### src/rtl/resp_timer_pkg.sv
// rtl/resp_timer_pkg.sv - shared state encodings and default sizing for the response timer
package resp_timer_pkg;

    typedef enum logic {
        ST_IDLE  = 1'b0,
        ST_COUNT = 1'b1
    } state_t;

    localparam int          DEF_CNT_W       = 32;
    localparam logic [31:0] DEF_TIMEOUT     = 32'd5000000;
    localparam int          DEF_SYNC_STAGES = 2;

endpackage

### src/rtl/resp_timer_sync_fall.sv
// rtl/resp_timer_sync_fall.sv - async line synchroniser with registered falling-edge pulse
module resp_timer_sync_fall #(
    parameter int SYNC_STAGES = 2
) (
    input  logic clk,
    input  logic rst,
    input  logic din,
    output logic fall
);

    logic [SYNC_STAGES-1:0] sync_q;
    logic                   line_prev;
    logic                   line_sync;

    assign line_sync = sync_q[SYNC_STAGES-1];

    // Shift the line through the synchroniser; everything presets to idle-high so reset never fakes an edge.
    always_ff @(posedge clk) begin
        if (rst) begin
            sync_q    <= '1;
            line_prev <= 1'b1;
            fall      <= 1'b0;
        end else begin
            sync_q    <= {sync_q[SYNC_STAGES-2:0], din};
            line_prev <= line_sync;
            fall      <= line_prev & ~line_sync;
        end
    end

endmodule

### src/rtl/resp_timer.sv
// rtl/resp_timer.sv - counts cycles from arm pulse to first start bit on the target TX line
module resp_timer
    import resp_timer_pkg::*;
#(
    parameter int               CNT_W       = DEF_CNT_W,
    parameter logic [CNT_W-1:0] TIMEOUT     = CNT_W'(DEF_TIMEOUT),
    parameter int               SYNC_STAGES = DEF_SYNC_STAGES
) (
    input  logic             clk,
    input  logic             rst,
    input  logic             start,
    input  logic             resp_din,
    output logic             busy,
    output logic [CNT_W-1:0] cycles,
    output logic             cycles_valid,
    output logic             timeout
);

    localparam logic [CNT_W-1:0] LAST_CNT = TIMEOUT - 1'b1;

    state_t           state_q;
    state_t           state_d;
    logic [CNT_W-1:0] counter;
    logic             fall;
    logic             hit;
    logic             expire;

    resp_timer_sync_fall #(
        .SYNC_STAGES (SYNC_STAGES)
    ) u_sync_fall (
        .clk  (clk),
        .rst  (rst),
        .din  (resp_din),
        .fall (fall)
    );

    // Next-state: arm from IDLE, finish on an edge (which beats the timeout in the same cycle).
    always_comb begin
        state_d = state_q;
        hit     = 1'b0;
        expire  = 1'b0;
        case (state_q)
            ST_IDLE: begin
                if (start) begin
                    state_d = ST_COUNT;
                end
            end
            ST_COUNT: begin
                if (fall) begin
                    hit     = 1'b1;
                    state_d = ST_IDLE;
                end else if (counter == LAST_CNT) begin
                    expire  = 1'b1;
                    state_d = ST_IDLE;
                end
            end
            default: state_d = ST_IDLE;
        endcase
    end

    // State, counter and result register; counter is held at zero outside COUNT so arming starts at 0.
    always_ff @(posedge clk) begin
        if (rst) begin
            state_q      <= ST_IDLE;
            counter      <= '0;
            busy         <= 1'b0;
            cycles       <= '0;
            cycles_valid <= 1'b0;
            timeout      <= 1'b0;
        end else begin
            state_q      <= state_d;
            busy         <= (state_d == ST_COUNT);
            cycles_valid <= hit | expire;
            timeout      <= expire;
            if (state_q == ST_COUNT) begin
                counter <= counter + 1'b1;
            end else begin
                counter <= '0;
            end
            if (hit) begin
                cycles <= counter;
            end else if (expire) begin
                cycles <= TIMEOUT;
            end
        end
    end

endmodule
### config.mk
export PLATFORM = ihp-sg13g2
export DESIGN_NAME = resp_timer
export DESIGN_NICKNAME = d
export VERILOG_FILES = /design/src/rtl/resp_timer_pkg.sv /design/src/rtl/resp_timer_sync_fall.sv /design/src/rtl/resp_timer.sv
export SDC_FILE = /design/constraint.sdc
export NUM_CORES = 1
export LEC_CHECK = 0
export ABC_AREA = 1
export ABC_CLOCK_PERIOD_IN_PS = 4600
export BUFFER_PORTS_ARGS = -buffer_cell sg13g2_buf_1
export CORE_MARGIN = 25
export CORE_UTILIZATION = 30
export DETAILED_ROUTE_END_ITERATION = 7
export PLACE_DENSITY = 0.51
export SYNTH_ARGS = -nofsm -noshare
export SYNTH_HDL_FRONTEND = slang
export SYNTH_HIERARCHICAL = 1
export SYNTH_SLANG_ARGS = --single-unit
### constraint.sdc
create_clock -name clk -period 4.6 [get_ports clk]
set_input_delay 0.23 -clock clk [delete_from_list [all_inputs] [get_ports clk]]
set_output_delay 0.23 -clock clk [all_outputs]
set_load 0.1 [all_outputs]
; ---- Word level (Yosys, flattened, before mapping)
; Cells that the tools add are included.
; W data, S select, Z words.
[word_totals]
wordCells = 27
inputBits = 4
regBits = 71
out_inout_bits = 35
[classes]
n_reduce_logical = 2
n_addsub = 1
n_eq_ne = 1
bitwise = 4
muxes = 11
[ops]
columns = operator, n
row1 = $mux W32, 2
row2 = $add A32 B1 Y32 const B, 1
row3 = $eq A32 B23 Y1 const B, 1
row4 = $mux W1, 8
row5 = $not A1 Y1, 2
row6 = $pmux W1 S2, 1
row7 = $reduce_bool A2 Y1, 1
row8 = $reduce_or A2 Y1, 1
row9 = $and A1 B1 Y1, 1
row10 = $or A1 B1 Y1, 1

; ---- Depth between registers and ports, before layout
[depth]
ltp_word = 6
ltp_mapped = 15
mapped_depth_nobuf = 15

; ---- Modules after synthesis
; The synthesis kept the hierarchy.
[modules_own_cells]
columns = mod, instances, seq_area_each_um2, area_each_um2, cells_per_inst
row1 = resp_timer, 1, 3282.2, 5358.8, 318
row2 = resp_timer_sync_fall, 1, 196.0, 264.9, 11

; ---- Least setup slack after synthesis
; OpenSTA, ideal clock, no wires.
[synth_timing]
path_type = register to register
start = register counter[0]
end = register counter[31]
n_path_buf = 0
arrival_ps = 2041
required_ps = 4482
setup_time_ps = 118
path_slack_ps = 2441
synth_period_minus_slack_ps = 2159
path_stages_with_launch = 13
path_cell_list = dfrbpq_1 > nand2_2 > nor3_2 > nand4_1 > nor3_2 > nand4_1 > nor3_2 > nand4_1 > nor3_2 > nand4_1 > nor4_2 > nand3_1 > nor2b_1
[synth_between]
elab_chain_cells = 1
[synth_rtl]
columns = element, line
row1 = start: declaration, resp_timer.sv:23  ; logic [CNT_W-1:0] counter;
row2 = start signal: assignment, resp_timer.sv:76  ; counter <= counter + 1'b1;
row3 = $add A32 B1 Y32, resp_timer.sv:76
; Every way passes these cells.
; A chain may end at the register's enable or synchronous reset.

; ---- Worst setup path in the final report
; Ends and elaborated chain as after synthesis.

==> out/qor.txt <==
Multi-input gate area: 0.00181 mm^2
Fillers: 1175
Drt drc: 0
Worst reg2reg endpoint: counter[31]
Syn Area/Cell: 17.1 um^2
Critical path endpoint category: register
Post-synth top area share: 0.618
Metal3 wire length: 4.44 mm
Crit. Startpoint: counter[0]
Worst VDD drop: 1900 uV
Area growth, synth to finish: 22.0%
Synth Warn #: 4
Reg area: 0.00348 mm^2
Leak: 716 nW
Core Area: 0.0180 mm^2
Fin cells: 465
Hold-critical path depth: 2
Via density: 5.11
Die X: 187 um
Post-synthesis cell count: 329
DP HPWL: 7.61 mm
Arr. time, crit path: 2.82 ns
Fin crit share: 0.566
Clk buf depth: 2
Distinct cells, synth: 22
Crit-path max FO: 5
Hold Fails Final Rpt: 0
PostCTS Resize Cnt: 0
Overflow after GRT: 0
Power Dens Cells: 190 mW/mm^2
IO Count: 39
Worst-Margin Slew: 0.434 ns
Largest net degree at the start of global routing: 17
Initial DRC Count: 68
R2r setup slk: 2.00 ns
Clk pin slew, worst setup/hold paths: 0.03 ns
Synth area leader: dfrbpq_1
Die area: 0.0349 mm^2
Slew HR: 0.827
Total CTS buffers: 17
Min Clock Period, post-route: 2.60 ns
DRT Metal2 WL: 5.10 mm
Pre-CTS WS: 2.02 ns
Commonest non-fill, non-tap cells in the layout: 71 x dfrbpq_1, 71 x tiehi, 56 x nor2_1, 56 x buf_1, 44 x inv_1
RSZ-0062 raised after global routing: false
Initial antenna violation count: 0
Final GP Congestion: 0.468
Skew-Pair Late Insertion Delay: 0.33 ns
Count of final setup violators: 0
TritonCTS clock tree: done
H-tree depth: 4
Failing checks: max-fanout violations
Rows: 35
Worst hold path type: primary input to register
Post-synthesis cell area: 0.00562 mm^2
Cells after DPL: 439
Pins Over Slew Limit: 0
Post-CTS Setup Bufs: 0
Max cap viols: 0
FF-to-FF Start: counter[0]
Initial Util: 0.312
Metal4 routed wirelength: 101 um
Number of diodes: 0
Crit path launch type: register
Final wirelength: 9.64 mm
Cts-stage hold buffer count: 0
ANT nets after route: 0
Fin Clk Skew: 0.0110 ns
Max Clock Freq: 384 MHz
Vias in the first global route: 2475
Max-fanout violation count: 1
CP required: 4.82 ns
Final Util: 0.380
Total Power: 1.30 mW
Drt pass-1 iters: 4
Critical Path End: counter[31]
WL per Instance: 20.7 um
Outcome: finished, violations left
Final #Nets: 462
Clock tree root driver cell: buf_4
Register area share after synthesis: 0.618
Die Y: 187 um
Synth top area cells: dfrbpq_1 62%, nor2_1 7.2%, a22oi_1 4.6%
Via count: 2378
Share of post-route cells with drive strength above 1: 0.0581
Clock Sinks: 71
Worst Reg-to-Reg Cells: 14
Synth Register Bits: 71
# port buffers: 38
Classification of the worst setup path: register to register
First-pass GRT wire length: 15.5 mm
GRT Overall Usage: 0.0402
Final worst slack: 2.00 ns
Tap cells: 0
Fin Setup TNS: 0 ns
==> Yosys cell counts (all sizes together) <==
cell type / count
nor2b: 5
dfrbpq: 71
a21oi: 17
nor3: 29
nand2b: 4
buf: 15
inv: 37
nand3: 6
tiehi: 2
and2: 5
nand2: 33
nor4: 5
a22oi: 24
nand4: 7
o21ai: 13
nor2: 56
==> worst min-delay path by stage <==
stage,from,to
3_5_place_dp,u_sync_fall/line_prev,u_sync_fall/fall
6_report,resp_din,u_sync_fall/sync_q[0]
5_1_grt,start,state_q
2_1_floorplan,u_sync_fall/sync_q[1],u_sync_fall/fall
3_3_place_gp,u_sync_fall/line_prev,u_sync_fall/fall
4_1_cts,resp_din,u_sync_fall/sync_q[0]
==> per-stage QoR <==
| step | hold slack, ns | area, um^2 |
|---|---|---|
| 2_1_floorplan | 0.240 | 6130 |
| 3_3_place_gp | 0.245 | 6420 |
| 3_5_place_dp | 0.247 | 6420 |
| 4_1_cts | 0.0383 | 6860 |
| 5_1_grt | 0.0386 | 6860 |
| 6_report | 0.0562 | 6860 |
==> worst max-delay path, cell delays in order, from the launching register on <==
cell,delay [ns]
dfrbpq_1,0.22
nand2_2,0.08
nor3_2,0.13
nand4_1,0.24
nor3_2,0.17
nand4_1,0.25
nor3_2,0.15
nand4_1,0.30
nor3_2,0.18
nand4_1,0.30
nor3_2,0.16
nand3_1,0.15
nand2_1,0.06
nand2_1,0.05
nor2b_1,0.05
==> cell type report <==
type                    instances  share of cell area
flip-flops and latches         71               0.507
multi-input cells             204               0.264
tie cells                      71              0.0751
repair buffers                 56              0.0592
clock buffers                  17              0.0571
inverters                      37              0.0304
clock inverters                 9             0.00714
==> per-layer routing <==
metal	share of wire	vias up	GRT usage
Metal2	0.53	1004	0.0945
Metal5	0	-	0
Metal3	0.46	18	0.0691
Metal4	0.010	0	0
Metal1	-	1356	-
==> sequential cells by signal, indices dropped and copies added (netlist names) <==
name and count:
u_sync_fall/sync_q 2, counter 32, u_sync_fall/fall 1, cycles 32, state_q 1, cycles_valid 1, u_sync_fall/line_prev 1, timeout 1
==> where the power goes <==
group	switching, mW	internal, mW
combinational	0.0228	0.00476
clock	0.169	0.268
sequential	0.00137	0.836
total	0.193	1.11
==> logic make-up (layout without fill, tap and decap cells) <==
family	Yosys count	after routing	share of synthesized area
other cells	2	71	0.00258
buf+inv	52	119	0.0568
simple gates	150	150	0.227
compound gates	54	54	0.0947
flops	71	71	0.618
No activity file was read; power rests on OpenSTA's default activity.
